File: config.mk
export PLATFORM = asap7
export DESIGN_NAME = vector_main_decoder_flat
export DESIGN_NICKNAME = d
export VERILOG_FILES = /design/src/rtl/vector_main_decoder_if.sv /design/src/rtl/vector_main_decoder.sv /design/src/flat_wrapper.sv
export SDC_FILE = /design/constraint.sdc
export NUM_CORES = 1
export LEC_CHECK = 0
export BUFFER_PORTS_ARGS = -buffer_cell BUFx4_ASAP7_75t_R
export CORE_ASPECT_RATIO = 1.4
export CORE_MARGIN = 1.5
export CORE_UTILIZATION = 35
export CORNER = WC
export DETAILED_ROUTE_END_ITERATION = 6
export PLACE_DENSITY_LB_ADDON = 0.2
export RECOVER_POWER = 25
export SYNTH_ARGS = -nofsm -noshare
export SYNTH_HDL_FRONTEND = slang
export SYNTH_SLANG_ARGS = --single-unit
File: constraint.sdc
# times in ps, capacitances in fF
create_clock -name clk -period 790 [get_ports clk]
set_input_delay 39.5 -clock clk [delete_from_list [all_inputs] [get_ports clk]]
set_output_delay 39.5 -clock clk [all_outputs]
set_load 10 [all_outputs]
File: src/rtl/vector_main_decoder_if.sv
// Decode/control bundle between the front end and vector_main_decoder.
// master = front end / memory side, slave = decoder.
interface vector_main_decoder_if #(
  parameter int LW = 2
);
  logic          instr_valid;
  logic [2:0]    Opcode;
  logic          V;
  logic [2:0]    Funct;
  logic          mem_ready;
  logic          Branch;
  logic          MemtoReg;
  logic          MemW;
  logic          ALUSrc;
  logic          RegW;
  logic          ALUOp;
  logic [1:0]    ImmSrc;
  logic [LW-1:0] Lane;
  logic          VecActive;
  logic          Stall;
  logic          Done;
  logic          Illegal;

  modport master (
    output instr_valid, Opcode, V, Funct, mem_ready,
    input  Branch, MemtoReg, MemW, ALUSrc, RegW, ALUOp, ImmSrc,
           Lane, VecActive, Stall, Done, Illegal
  );

  modport slave (
    input  instr_valid, Opcode, V, Funct, mem_ready,
    output Branch, MemtoReg, MemW, ALUSrc, RegW, ALUOp, ImmSrc,
           Lane, VecActive, Stall, Done, Illegal
  );
endinterface

File: src/rtl/vector_main_decoder.sv
// Main decoder: single-cycle scalar decode, multi-cycle vector lane sequencer.
// Optional macro VEC_ABORT_EN adds an 'abort' input that kills a running sequence.
module vector_main_decoder #(
  parameter int LANES = 4,
  parameter int PAR   = 1,
  parameter int LW    = $clog2(LANES)
) (
  input  logic clk,
  input  logic rst,
`ifdef VEC_ABORT_EN
  input  logic abort,
`endif
  vector_main_decoder_if.slave bus
);

  localparam int            LWP     = LW + 1;
  localparam logic [LW-1:0] LAST    = LW'(LANES - 1);
  localparam logic [LW:0]   LANES_X = LWP'(LANES);
  localparam logic [LW:0]   PAR_X   = LWP'(PAR);

  typedef enum logic [1:0] {IDLE, VMEM, VALU, DONE} state_t;

  state_t        state_q, state_d;
  logic [LW-1:0] lane_q, lane_d;
  logic          str_q, str_d;
  logic [1:0]    fn_q, fn_d;

  logic          br, mtr, mw, as, rw, ao, va, st, dn, il;
  logic [1:0]    imm;
  logic          launch, abort_w;
  logic [LW:0]   lane_sum;

`ifdef VEC_ABORT_EN
  assign abort_w = abort;
`else
  assign abort_w = 1'b0;
`endif

  // Vector shifts (Funct=x11) are not sequenced; they decode as scalar shifts.
  assign launch = bus.V && ((bus.Opcode == 3'b001) || (bus.Opcode == 3'b010) ||
                            ((bus.Opcode == 3'b000) && (bus.Funct[1:0] != 2'b11)));

  assign lane_sum = {1'b0, lane_q} + PAR_X;

  always_ff @(posedge clk) begin
    if (rst) begin
      state_q <= IDLE;
      lane_q  <= '0;
      str_q   <= 1'b0;
      fn_q    <= 2'b00;
    end else begin
      state_q <= state_d;
      lane_q  <= lane_d;
      str_q   <= str_d;
      fn_q    <= fn_d;
    end
  end

  always_comb begin
    state_d = state_q;
    lane_d  = lane_q;
    str_d   = str_q;
    fn_d    = fn_q;
    br = 1'b0; mtr = 1'b0; mw = 1'b0; as = 1'b0; rw = 1'b0; ao = 1'b0;
    imm = 2'b00;
    va = 1'b0; st = 1'b0; dn = 1'b0; il = 1'b0;

    unique case (state_q)
      IDLE: begin
        if (bus.instr_valid) begin
          if (launch) begin
            st      = 1'b1;
            str_d   = (bus.Opcode == 3'b001);
            fn_d    = bus.Funct[1:0];
            lane_d  = '0;
            state_d = (bus.Opcode == 3'b000) ? VALU : VMEM;
          end else begin
            case (bus.Opcode)
              3'b000: begin
                rw = 1'b1;
                ao = 1'b1;
                if (bus.Funct[1:0] == 2'b11) begin
                  as  = 1'b1;
                  imm = 2'b11;
                end
              end
              3'b100, 3'b101, 3'b110: begin
                as = 1'b1;
                if (bus.V) begin
                  rw = 1'b1;
                  ao = 1'b1;
                end else begin
                  br = 1'b1;
                end
              end
              3'b111: begin
                br  = 1'b1;
                as  = 1'b1;
                imm = bus.V ? 2'b01 : 2'b00;
              end
              3'b001: begin
                mw = 1'b1;
                as = 1'b1;
              end
              3'b010: begin
                mtr = 1'b1;
                as  = 1'b1;
                rw  = 1'b1;
              end
              default: il = 1'b1;
            endcase
          end
        end
      end

      VMEM: begin
        va = 1'b1;
        st = 1'b1;
        as = 1'b1;
        if (str_q) mw = 1'b1;
        else begin
          mtr = 1'b1;
          rw  = bus.mem_ready;
        end
        if (abort_w) begin
          mw      = 1'b0;
          rw      = 1'b0;
          lane_d  = '0;
          state_d = IDLE;
        end else if (bus.mem_ready) begin
          if (lane_q == LAST) begin
            lane_d  = '0;
            state_d = DONE;
          end else begin
            lane_d = lane_q + LW'(1);
          end
        end
      end

      VALU: begin
        va = 1'b1;
        st = 1'b1;
        rw = 1'b1;
        ao = 1'b1;
        if (fn_q == 2'b11) begin
          as  = 1'b1;
          imm = 2'b11;
        end
        // Exit on the beat that covers the last lane so Lane never wraps.
        if (abort_w) begin
          rw      = 1'b0;
          lane_d  = '0;
          state_d = IDLE;
        end else if (lane_sum == LANES_X) begin
          lane_d  = '0;
          state_d = DONE;
        end else begin
          lane_d = lane_sum[LW-1:0];
        end
      end

      DONE: begin
        dn      = 1'b1;
        lane_d  = '0;
        state_d = IDLE;
      end

      default: begin
        lane_d  = '0;
        state_d = IDLE;
      end
    endcase
  end

  // Reset cycles issue nothing, even mid-sequence.
  assign bus.Branch    = br  & ~rst;
  assign bus.MemtoReg  = mtr & ~rst;
  assign bus.MemW      = mw  & ~rst;
  assign bus.ALUSrc    = as  & ~rst;
  assign bus.RegW      = rw  & ~rst;
  assign bus.ALUOp     = ao  & ~rst;
  assign bus.ImmSrc    = imm & {2{~rst}};
  assign bus.Lane      = lane_q & {LW{~rst}};
  assign bus.VecActive = va  & ~rst;
  assign bus.Stall     = st  & ~rst;
  assign bus.Done      = dn  & ~rst;
  assign bus.Illegal   = il  & ~rst;

endmodule

File: src/flat_wrapper.sv
// flat-port wrapper written by rule: the top's interface ports become plain ports
module vector_main_decoder_flat 
#(
  parameter int LANES = 4,
  parameter int PAR   = 1,
  parameter int LW    = $clog2(LANES)
)
  (clk, rst, bus_instr_valid, bus_Opcode, bus_V, bus_Funct, bus_mem_ready, bus_Branch, bus_MemtoReg, bus_MemW, bus_ALUSrc, bus_RegW, bus_ALUOp, bus_ImmSrc, bus_Lane, bus_VecActive, bus_Stall, bus_Done, bus_Illegal);
  vector_main_decoder_if #(.LW(LW)) bus_i ();
  input  logic clk;
  input  logic rst;
  input wire logic [$bits(bus_i.instr_valid)-1:0] bus_instr_valid;
  input wire logic [$bits(bus_i.Opcode)-1:0] bus_Opcode;
  input wire logic [$bits(bus_i.V)-1:0] bus_V;
  input wire logic [$bits(bus_i.Funct)-1:0] bus_Funct;
  input wire logic [$bits(bus_i.mem_ready)-1:0] bus_mem_ready;
  output wire logic [$bits(bus_i.Branch)-1:0] bus_Branch;
  output wire logic [$bits(bus_i.MemtoReg)-1:0] bus_MemtoReg;
  output wire logic [$bits(bus_i.MemW)-1:0] bus_MemW;
  output wire logic [$bits(bus_i.ALUSrc)-1:0] bus_ALUSrc;
  output wire logic [$bits(bus_i.RegW)-1:0] bus_RegW;
  output wire logic [$bits(bus_i.ALUOp)-1:0] bus_ALUOp;
  output wire logic [$bits(bus_i.ImmSrc)-1:0] bus_ImmSrc;
  output wire logic [$bits(bus_i.Lane)-1:0] bus_Lane;
  output wire logic [$bits(bus_i.VecActive)-1:0] bus_VecActive;
  output wire logic [$bits(bus_i.Stall)-1:0] bus_Stall;
  output wire logic [$bits(bus_i.Done)-1:0] bus_Done;
  output wire logic [$bits(bus_i.Illegal)-1:0] bus_Illegal;
  assign bus_i.instr_valid = bus_instr_valid;
  assign bus_i.Opcode = bus_Opcode;
  assign bus_i.V = bus_V;
  assign bus_i.Funct = bus_Funct;
  assign bus_i.mem_ready = bus_mem_ready;
  assign bus_Branch = bus_i.Branch;
  assign bus_MemtoReg = bus_i.MemtoReg;
  assign bus_MemW = bus_i.MemW;
  assign bus_ALUSrc = bus_i.ALUSrc;
  assign bus_RegW = bus_i.RegW;
  assign bus_ALUOp = bus_i.ALUOp;
  assign bus_ImmSrc = bus_i.ImmSrc;
  assign bus_Lane = bus_i.Lane;
  assign bus_VecActive = bus_i.VecActive;
  assign bus_Stall = bus_i.Stall;
  assign bus_Done = bus_i.Done;
  assign bus_Illegal = bus_i.Illegal;
  vector_main_decoder #(.LANES(LANES), .PAR(PAR), .LW(LW)) u_core (.clk(clk), .rst(rst), .bus(bus_i));
endmodule
==> key figures, run 1 <==
Detailed routing
  – Avg WL per Cell: 1.39 um
  – Routed WL: 224 um
  – Via density: 5.34
  – DRC viols: 0
  – Post-route ant nets: 0
  – TritonRoute pass-1 iters: 2
  – DR vias: 860
  – Initial DRC Count: 16

Timing
  – Final max-slew violation count: 0
  – Final period util: 58.3%
  – Setup Skew: 3.67 ps
  – RSZ-0062 raised after global routing: false
  – Final setup margin: 330 ps
  – Relative slew slack: 63.8%
  – Min Tclk post-route: 460 ps
  – Fmax: 2170 MHz
  – Setup Viol. Count Final: 0
  – Fin. Hold Viols: 0
  – Worst-margin pin slew: 116 ps
  – Setup_tns: 0 ps

Global routing
  – First-pass GRT wire length: 368 um
  – Total GRT Usage: 3.95%
  – Largest net degree at the start of global routing: 12
  – GRT Residual Overflow: 0
  – Number of global-route vias before repair: 845

Critical path
  – CP Capture Type: primary output
  – Critical path arrival: 421 ps
  – CP startpoint kind: register
  – WS Path Type: register to primary output
  – Worst-path maximum fanout: 10
  – Worst EP required: 751 ps

Die
  – Die Area: 73.5 um^2
  – Horiz. Die Dim: 7.69 um
  – Die Span Y: 9.56 um
  – IO Pins: 25
  – Initial core utilization: 37.3%
  – Row count: 23
  – Core ar.: 28.8 um^2

Clock tree
  – Clk sinks: 7
  – Cts repair resizes: 0
  – Inserted Clock Buffers: 3
  – Htree depth: 1
  – Post-CTS Setup Bufs: 0
  – CTS Hold Buffers Added: 0
  – Clk slew on worst S/H paths: 23 ps
  – Worst skew pair latency: 55 ps
  – Maximum buffer depth of the clock tree: 2
  – Clk root buf: BUFx2
  – TritonCTS clock tree: built

Cells and area
  – Share of cells above drive strength 1: 42.6%
  – Finished Core Util: 46.3%
  – Area grow syn2layout: 24.1%
  – Ant. Diodes: 0
  – Filler cell count: 177
  – Number of nets in the layout: 127

Logic synthesis
  – Synth cell types: 28
  – Yosys top cell area share: 19.0%
  – Post-synth top area cell: DFFHQNx1
  – FF+latch count, synth: 7
  – Synth area leaders: DFFHQNx1 (19%), NAND2x1 (7.3%), OA21x2 (6.6%)
  – Syn_nets: 111
  – Register area share after synthesis: 19.0%
  – Avg Cell Area, Syn: 0.108 um^2
  – Synth Cell Area: 10.8 um^2
  – Synthesized netlist cell count: 100
  – Syn. warnings: 1

Status
  – Status: complete, no violations

Power
  – PD cells: 1880 nW/um^2
  – Peak VDD IR: 989 uV
  – Leakage: 0.188 uW

Run
  – Max-Cap Viols: 0

Placement
  – HPWL Detailed: 190 um
  – Worst slack, placed: 371 ps
  – Final Wtd Congestion: 0.490
  – Number of port buffers: 23

Worst hold path
  – Type of the worst min-delay path: input pin to register
[final timing paths]
kind	slack [ps]	end	cells after the start	from
setup / recovery	330	bus_RegW	5	u_core.state_q[0]
hold / removal	47	u_core.fn_q[1]	2	bus_Funct[1]
setup reg to reg	376	u_core.lane_q[1]	5	u_core.state_q[0]
hold reg to reg	126	u_core.fn_q[1]	2	u_core.fn_q[1]
[where the power goes]
part	total [uW]	switching [uW]	internal, uW
clock	7.08	3.12	3.96
sequential	9.09	0.378	8.70
combinational	8.98	5.13	3.69
[through the flow]
step	cells	area (um^2)	power [uW]	hold WS [ps]
after floorplan	100	10.8	16.9	90.0
after global placement	157	13.2	18.4	108
after detailed placement	157	13.2	18.4	109
after CTS	161	13.5	25.3	46.8
after global routing	161	13.4	25.9	45.2
final	161	13.4	25.2	47.4
[layout make-up]
class	instances	area (um^2)	area share (%)
timing repair buffer	23	2.26	16.9
multi-input combinational	65	6.72	50.3
clock buffer	4	0.292	2.18
sequential	7	2.04	15.3
inverter	16	0.700	5.24
tap	46	1.34	10.0
[synthesized netlist by cell type]
library cell / n
AND2x2: 5
OR3x2: 1
BUFx3: 2
OA211x2: 6
AND2x4: 1
BUFx2: 6
AND4x2: 1
AO32x1: 1
NOR2x1: 6
OR4x1: 2
OA21x2: 7
AND4x1: 2
BUFx4f: 1
BUFx6f: 2
OR2x2: 1
AND3x1: 4
AOI221x1: 2
AOI21x1: 4
OR3x1: 6
OAI21x1: 2
AO21x1: 2
BUFx12f: 1
DFFHQNx1: 7
OA33x2: 1
AOI22x1: 1
INVx1: 16
OAI22x1: 1
NAND2x1: 9
[routing by layer]
metal	GRT usage, %	wire length (um)	up-vias
M7	0	0	-
M6	0	0	0
M5	2.70	11	0
M4	1.93	21	13
M3	7.99	112	32
M2	6.68	79	449
M1	-	-	366
[state kept, by name, indices dropped and copies added (netlist names)]
| signal | cells |
|---|---|
| u_core.state_q | 2 |
| u_core.str_q | 1 |
| u_core.lane_q | 2 |
| u_core.fn_q | 2 |
[placed cells by master, fill, tap and decap left out, types with 4 or more instances in the layout]
| cell type | Yosys | routed |
|---|---|---|
| OA211x2 | 6 | 6 |
| OA21x2 | 7 | 7 |
| OR3x1 | 6 | 7 |
| AND3x1 | 4 | 4 |
| NAND2x1 | 9 | 9 |
| NOR2x1 | 6 | 6 |
| AOI21x1 | 4 | 4 |
| DFFHQNx1 | 7 | 7 |
| AND2x2 | 5 | 5 |
| INVx1 | 16 | 16 |
| BUFx4 | 0 | 20 |
| BUFx2 | 6 | 7 |
[cells by family (layout without fill, tap and decap cells)]
kind of cell    after synthesis  count (layout)  synth area share [%]
compound gates               27              27                  30.2
flops                         7               7                  19.0
simple gates                 38              38                  32.4
buf+inv                      28              43                  18.4
[critical path, stage by stage, from the launching register on]
cell	delay, ps
DFFHQNx1	124
AND3x1	67
OA21x2	49
OA211x2	43
OA21x2	31
BUFx4	51
No activity file was read; power rests on OpenSTA's default activity.
==> run 2, diff against run 1 <==
==> constraint.sdc (replaced) <==
# times in ps, capacitances in fF
create_clock -name clk -period 430 [get_ports clk]
set_input_delay 21.5 -clock clk [delete_from_list [all_inputs] [get_ports clk]]
set_output_delay 21.5 -clock clk [all_outputs]
set_load 10 [all_outputs]
==> run 2 against run 1 <==
Sequential cell count unchanged. Sequential power up 83%. Combinational power up 87%. Die area unchanged. Clock skew about the same. Worst hold slack worse by 17 ps. Total power up 84%. Routed wire length up 2.2%. Via count up 2.3%. Final area up 2.5%. Critical path type unchanged. Critical endpoint unchanged. Largest cell class unchanged. Highest routed layer unchanged.
==> key figures, run 2 (synthesized netlist as in run 1, its figures left out) <==
Status
  – Status: complete, no violations

Die
  – Die Area: 73.5 um^2 (unchanged)
  – Row count: 23 (unchanged)
  – IO Pins: 25 (unchanged)
  – Die Span Y: 9.56 um (unchanged)
  – Horiz. Die Dim: 7.69 um (unchanged)
  – Core ar.: 28.8 um^2 (unchanged)
  – Initial core utilization: 37.3% (unchanged)

Detailed routing
  – DRC viols: 0 (unchanged)
  – DR vias: 880 (+2.3%)
  – Routed WL: 229 um (+2.2%)
  – Via density: 5.33 (-0.16%)
  – TritonRoute pass-1 iters: 3 (+1)
  – Initial DRC Count: 13 (-3)
  – Avg WL per Cell: 1.39 um (-0.25%)
  – Post-route ant nets: 0 (unchanged)

Placement
  – HPWL Detailed: 189 um (-0.63%)
  – Number of port buffers: 23 (unchanged)
  – Final Wtd Congestion: 0.495 (+1.1%)
  – Placement Cell Area: 13.3 um^2 (+1.1%)
  – Post-Place Cells: 159 (+1.3%)
  – Worst slack, placed: 46.8 ps (-324 ps)

Cells and area
  – Area grow syn2layout: 27.2%
  – Ant. Diodes: 0 (unchanged)
  – Final non-filler cell total: 165 (+2.5%)
  – Commonest non-fill, non-tap cell in the layout: BUFx4
  – Regs by FF count: u_core.fn_q (2), u_core.lane_q (2), u_core.state_q (2)
  – Number of nets in the layout: 131 (+3.1%)
  – Final instance area: 13.7 um^2 (+2.5%)
  – Commonest cells after routing, fill and taps aside: BUFx4 (21), INVx1 (16), BUFx2 (10), NAND2x1 (9)
  – Share of cells above drive strength 1: 45.4% (+2.8 points)

Timing
  – Setup Viol. Count Final: 0 (unchanged)
  – Fmax: 2400 MHz
  – Worst-margin pin slew: 112 ps (-3.74 ps)
  – Final period util: 97.0%
  – Fin. Hold Viols: 0 (unchanged)
  – Final setup margin: 12.8 ps (-317 ps)
  – Setup Skew: 3.68 ps (+0.00848 ps)
  – Final max-slew violation count: 0 (unchanged)
  – RSZ-0062 raised after global routing: false
  – Setup_tns: 0 ps (unchanged)
  – Relative slew slack: 65.0% (+1.2 points)
  – Min Tclk post-route: 417 ps

Global routing
  – First-pass GRT wire length: 364 um (-1.1%)
  – Total GRT Usage: 3.99% (+0.040 points)
  – GRT Residual Overflow: 0 (unchanged)
  – Number of global-route vias before repair: 829 (-1.9%)
  – Largest net degree at the start of global routing: 12 (unchanged)

Clock tree
  – Inserted Clock Buffers: 3 (unchanged)
  – Clk sinks: 7 (unchanged)
  – Maximum buffer depth of the clock tree: 2 (unchanged)
  – Worst skew pair latency: 54 ps (about the same)
  – Htree depth: 1 (unchanged)
  – Clk root buf: BUFx2
  – TritonCTS clock tree: built
  – Clk slew on worst S/H paths: 22 ps (about the same)
  – Cts repair resizes: 0 (unchanged)
  – CTS Hold Buffers Added: 0 (unchanged)

Run
  – Max-Cap Viols: 0 (unchanged)

Critical path
  – Most frequent CP cell: OA21x2
  – Worst EP required: 409 ps (-342 ps)
  – Critical path arrival: 396 ps (-25 ps)
  – Worst-path maximum fanout: 6 (-4)
  – CP Capture Type: primary output
  – Critical path cell sequence: AND3x1 > OA21x2 > OA211x2 > OA21x2 > BUFx4
  – WS Path Type: register to primary output
  – WP buf/inv: 1 (unchanged)
  – CP startpoint kind: register
  – Crit path max-delay cell type: DFFHQNx1
  – Slowest cell delay on critical path: 104 ps (-19 ps)
  – CP top delay family: compound AO/OA/AOI/OAI gates

Power
  – Switching Share: 34.0% (-0.25 points)
  – Switching Power: 15.7 uW (+82%)
  – Clk pwr share: 27.7% (-0.5 points)
  – Sequential share of power: 35.8% (-0.3 points)
  – PD cells: 3370 nW/um^2 (+79%)
  – Internal power: 30.3 uW (+85%)
  – Peak VDD IR: 1850 uV (+87%)
  – Comb power frac: 36.4% (+0.7 points)
  – Leakage: 0.196 uW (+4.2%)

Worst hold path
  – Type of the worst min-delay path: input pin to register
-- run 2: cell count changes in the layout (fill, tap and decap cells not counted) --
cell   delta
OR3x1     -1
BUFx4     +1
BUFx2     +3
OR3x2     +1
-- run 2: metrics by stage --
stage	power, uW	util (%)	hold slack [ps]
2_1_floorplan	30.9	-	72.0
3_3_place_gp	33.7	46.2	90.2
3_5_place_dp	33.8	46.2	90.8
4_1_cts	46.5	47.7	29.1
5_1_grt	47.8	47.5	27.2
6_report	46.2	47.5	30.5
-- run 2: repair_timing --
action | CTS | global route
setup endpoints to repair | 1 | 0
setup buffers | 2 | 0
hold endpoints to repair | 0 | 0
-- run 2: cell type report --
type	instances	area (um^2)
Fill cell	178	15.1
Multi-Input combinational cell	65	6.74
Timing Repair Buffer	27	2.58
Sequential cell	7	2.04
Tap cell	46	1.34
Inverter	16	0.700
Clock buffer	4	0.292
-- run 2: power by group through the flow --
stage / clock network [uW] / logic [uW] / registers (uW)
global route: 13.7 / 17.6 / 16.6
global placement: 0 / 16.6 / 17.1
CTS: 12.9 / 17.0 / 16.6
floorplan: 0 / 14.1 / 16.8
finish: 12.8 / 16.8 / 16.6
detailed placement: 0 / 16.7 / 17.1
-- run 2: final timing paths --
check	start	end	slack, ps	depth (start not counted)
setup reg to reg	u_core.state_q[1]	u_core.lane_q[1]	67	5
hold reg to reg	u_core.state_q[1]	u_core.state_q[1]	113	1
hold / removal	bus_Funct[1]	u_core.fn_q[1]	31	2
setup / recovery	u_core.state_q[1]	bus_RegW	13	5
-- run 2: routing by layer --
layer	vias up	global-route usage [%]	wire, um
M7	-	0	0
M3	42	7.99	112
M4	12	1.42	19
M1	374	-	-
M2	452	7.64	87
M5	0	2.36	10
M6	0	0	0
==> run 3, diff against run 2 <==
--- a/config.mk
+++ b/config.mk
@@ -11,8 +11,10 @@
 export CORE_UTILIZATION = 35
 export CORNER = WC
 export DETAILED_ROUTE_END_ITERATION = 6
+export HOLD_SLACK_MARGIN = 12.0
 export PLACE_DENSITY_LB_ADDON = 0.2
 export RECOVER_POWER = 25
+export SETUP_SLACK_MARGIN = 40.0
 export SYNTH_ARGS = -nofsm -noshare
 export SYNTH_HDL_FRONTEND = slang
 export SYNTH_SLANG_ARGS = --single-unit
==> run 3 against run 2 <==
Critical path type unchanged. Critical endpoint is now bus_ImmSrc[0]. Total power grew 4.0%. Routed wire length grew 2.6%. Die area is the same. Core utilization grew 3.9 points. Non-clock buffer count grew 8.
==> key figures, run 3 (synthesized netlist as in run 1, its figures left out) <==
Status
  – Status: complete, no violations

Critical path
  – Worst EP required: 409 ps (about the same)
  – Register-to-Register Setup Slack: 52 ps (-16 ps)
  – Critical path cell sequence: AND2x2 > NAND2x2 > OA33x2 > AOI21x1 > BUFx6f
  – Worst-case reg-to-reg path depth: 5 (unchanged)
  – Worst-path maximum fanout: 6 (unchanged)
  – Worst setup path start: u_core.state_q[0]
  – CP Capture Type: primary output
  – Slowest cell delay on critical path: 102 ps (-3 ps)
  – Critical path endpoint: bus_ImmSrc[0]
  – Critical path arrival: 370 ps (-25 ps)
  – WP buf/inv: 1 (unchanged)
  – WS Path Type: register to primary output
  – RR Endpoint: u_core.lane_q[1]
  – Crit path max-delay cell type: DFFHQNx1
  – CP startpoint kind: register
  – CP Depth: 5 (unchanged)
  – Reg-to-Reg Start: u_core.state_q[0]
  – CP top delay family: flip-flops

Placement
  – HPWL Detailed: 189 um (unchanged)
  – Worst slack, placed: 46.8 ps (unchanged)
  – Placement Cell Area: 13.3 um^2 (unchanged)
  – Final Wtd Congestion: 0.495 (unchanged)
  – Number of port buffers: 23 (unchanged)

Timing
  – Relative slew slack: 61.7% (-3.3 points)
  – Fin. Hold Viols: 0 (unchanged)
  – Final period util: 91.1% (-5.9 points)
  – Setup_tns: 0 ps (unchanged)
  – Min Tclk post-route: 392 ps (-25.3 ps)
  – Setup Skew: 3.43 ps (-0.245 ps)
  – Worst-margin pin slew: 123 ps (+10.4 ps)
  – Worst hold margin: 30.4 ps (-0.150 ps)
  – Final setup margin: 38.1 ps (+25.3 ps)
  – Final max-slew violation count: 0 (unchanged)
  – Fmax: 2550 MHz (+6.5%)
  – Setup Viol. Count Final: 0 (unchanged)
  – RSZ-0062 raised after global routing: true

Worst hold path
  – Type of the worst min-delay path: input pin to register
  – Min-Delay Startpoint: bus_Funct[1]

Power
  – PD cells: 3240 nW/um^2 (-3.9%)
  – Clk pwr share: 26.5% (-1.2 points)
  – Leakage: 0.228 uW (+16%)
  – Comb power frac: 39.0% (+2.6 points)
  – Switching Share: 33.6% (-0.39 points)
  – Internal power: 31.7 uW (+4.6%)
  – Switching Power: 16.2 uW (+2.8%)
  – Sequential share of power: 34.5% (-1.3 points)
  – Peak VDD IR: 1890 uV (+2.6%)

Global routing
  – Number of global-route vias before repair: 841 (+1.4%)
  – Largest net degree at the start of global routing: 12 (unchanged)
  – GRT Residual Overflow: 0 (unchanged)
  – First-pass GRT wire length: 371 um (+1.9%)
  – Total GRT Usage: 4.05% (+0.069 points)

Cells and area
  – Number of nets in the layout: 139 (+6.1%)
  – Share of cells above drive strength 1: 51.2% (+5.8 points)
  – Final instance area: 14.8 um^2 (+8.2%)
  – Finished Core Util: 51.4% (+3.9 points)
  – Regs by FF count: u_core.fn_q (2), u_core.lane_q (2), u_core.state_q (2)
  – Area grow syn2layout: 37.7%
  – Filler cell count: 178 (unchanged)
  – Commonest cells after routing, fill and taps aside: INVx1 (15), BUFx2 (15), BUFx4 (14), BUFx6f (8)
  – Ant. Diodes: 0 (unchanged)

Detailed routing
  – Avg WL per Cell: 1.36 um (-2.1%)
  – Routed WL: 235 um (+2.6%)
  – DRC viols: 0 (unchanged)
  – Initial DRC Count: 6 (-7)
  – DR vias: 910 (+3.4%)
  – Post-route ant nets: 0 (unchanged)
  – Via density: 5.26 (-1.4%)
  – TritonRoute pass-1 iters: 2 (-1)

Clock tree
  – Maximum buffer depth of the clock tree: 2 (unchanged)
  – Htree depth: 1 (unchanged)
  – Inserted Clock Buffers: 3 (unchanged)
  – Worst skew pair latency: 54 ps (about the same)
  – Clk sinks: 7 (unchanged)
  – CTS Hold Buffers Added: 0 (unchanged)
  – Clk root buf: BUFx2
  – TritonCTS clock tree: built
  – Clk slew on worst S/H paths: 22 ps (about the same)

Die
  – Horiz. Die Dim: 7.69 um (unchanged)
  – Row count: 23 (unchanged)
  – Die Area: 73.5 um^2 (unchanged)
  – Initial core utilization: 37.3% (unchanged)
  – Die Span Y: 9.56 um (unchanged)
  – IO Pins: 25 (unchanged)
  – Core ar.: 28.8 um^2 (unchanged)

Run
  – Max-Cap Viols: 0 (unchanged)
==> run 3: cell types whose count changed in the layout (fill, tap and decap cells not counted), moves of 2 or more <==
cell / before / now
NAND2x1: 9 / 7
BUFx4: 21 / 14
NAND2x2: 0 / 2
BUFx6f: 0 / 8
BUFx3: 0 / 2
BUFx2: 10 / 15
==> run 3: power groups by stage <==
stage,logic [uW],registers [uW],clock network (uW)
global placement,16.6,17.1,0
global route,19.5,16.6,13.7
detailed placement,16.7,17.1,0
CTS,18.2,16.6,12.9
floorplan,14.1,16.8,0
finish,18.7,16.6,12.8
==> run 3: routing by layer <==
layer,vias to the layer above,share of wire (%),wire length (um),GRT usage [%]
M6,0,0,0,0
M5,0,3.8,9,2.36
M1,390,-,-,-
M4,12,9.4,22,1.53
M2,462,37,87,7.64
M7,-,0,0,0
M3,46,49,116,8.20
==> run 3: worst min path at each step <==
stage | to | cells after the start
3_3_place_gp | u_core.fn_q[1] | 2
4_1_cts | u_core.fn_q[1] | 2
2_1_floorplan | u_core.state_q[1] | 3
5_1_grt | u_core.fn_q[1] | 2
6_report | u_core.fn_q[1] | 2
3_5_place_dp | u_core.fn_q[1] | 2
==> run 3: through the flow <==
stage                     total power [uW]  instances
final                                 48.1        173
after global routing                  49.8        173
after CTS                             47.7        169
after detailed placement              33.8        159
after global placement                33.7        159
after floorplan                       30.9        100
==> run 3: timing repair <==
item,in CTS,in global routing
cloned,0,0
gates resized for setup,17,5
setup buffers,6,4
pin swaps,3,6
endpoints found under the setup margin,9,8
==> run 3: cell type report <==
class                           count  area (um^2)  area share [%]
Sequential cell                     7         2.04            13.8
Inverter                           16        0.714            4.82
Multi-Input combinational cell     65         6.85            46.3
Timing Repair Buffer               35         3.57            24.1
Clock buffer                        4        0.292            1.97
Tap cell                           46         1.34            9.06
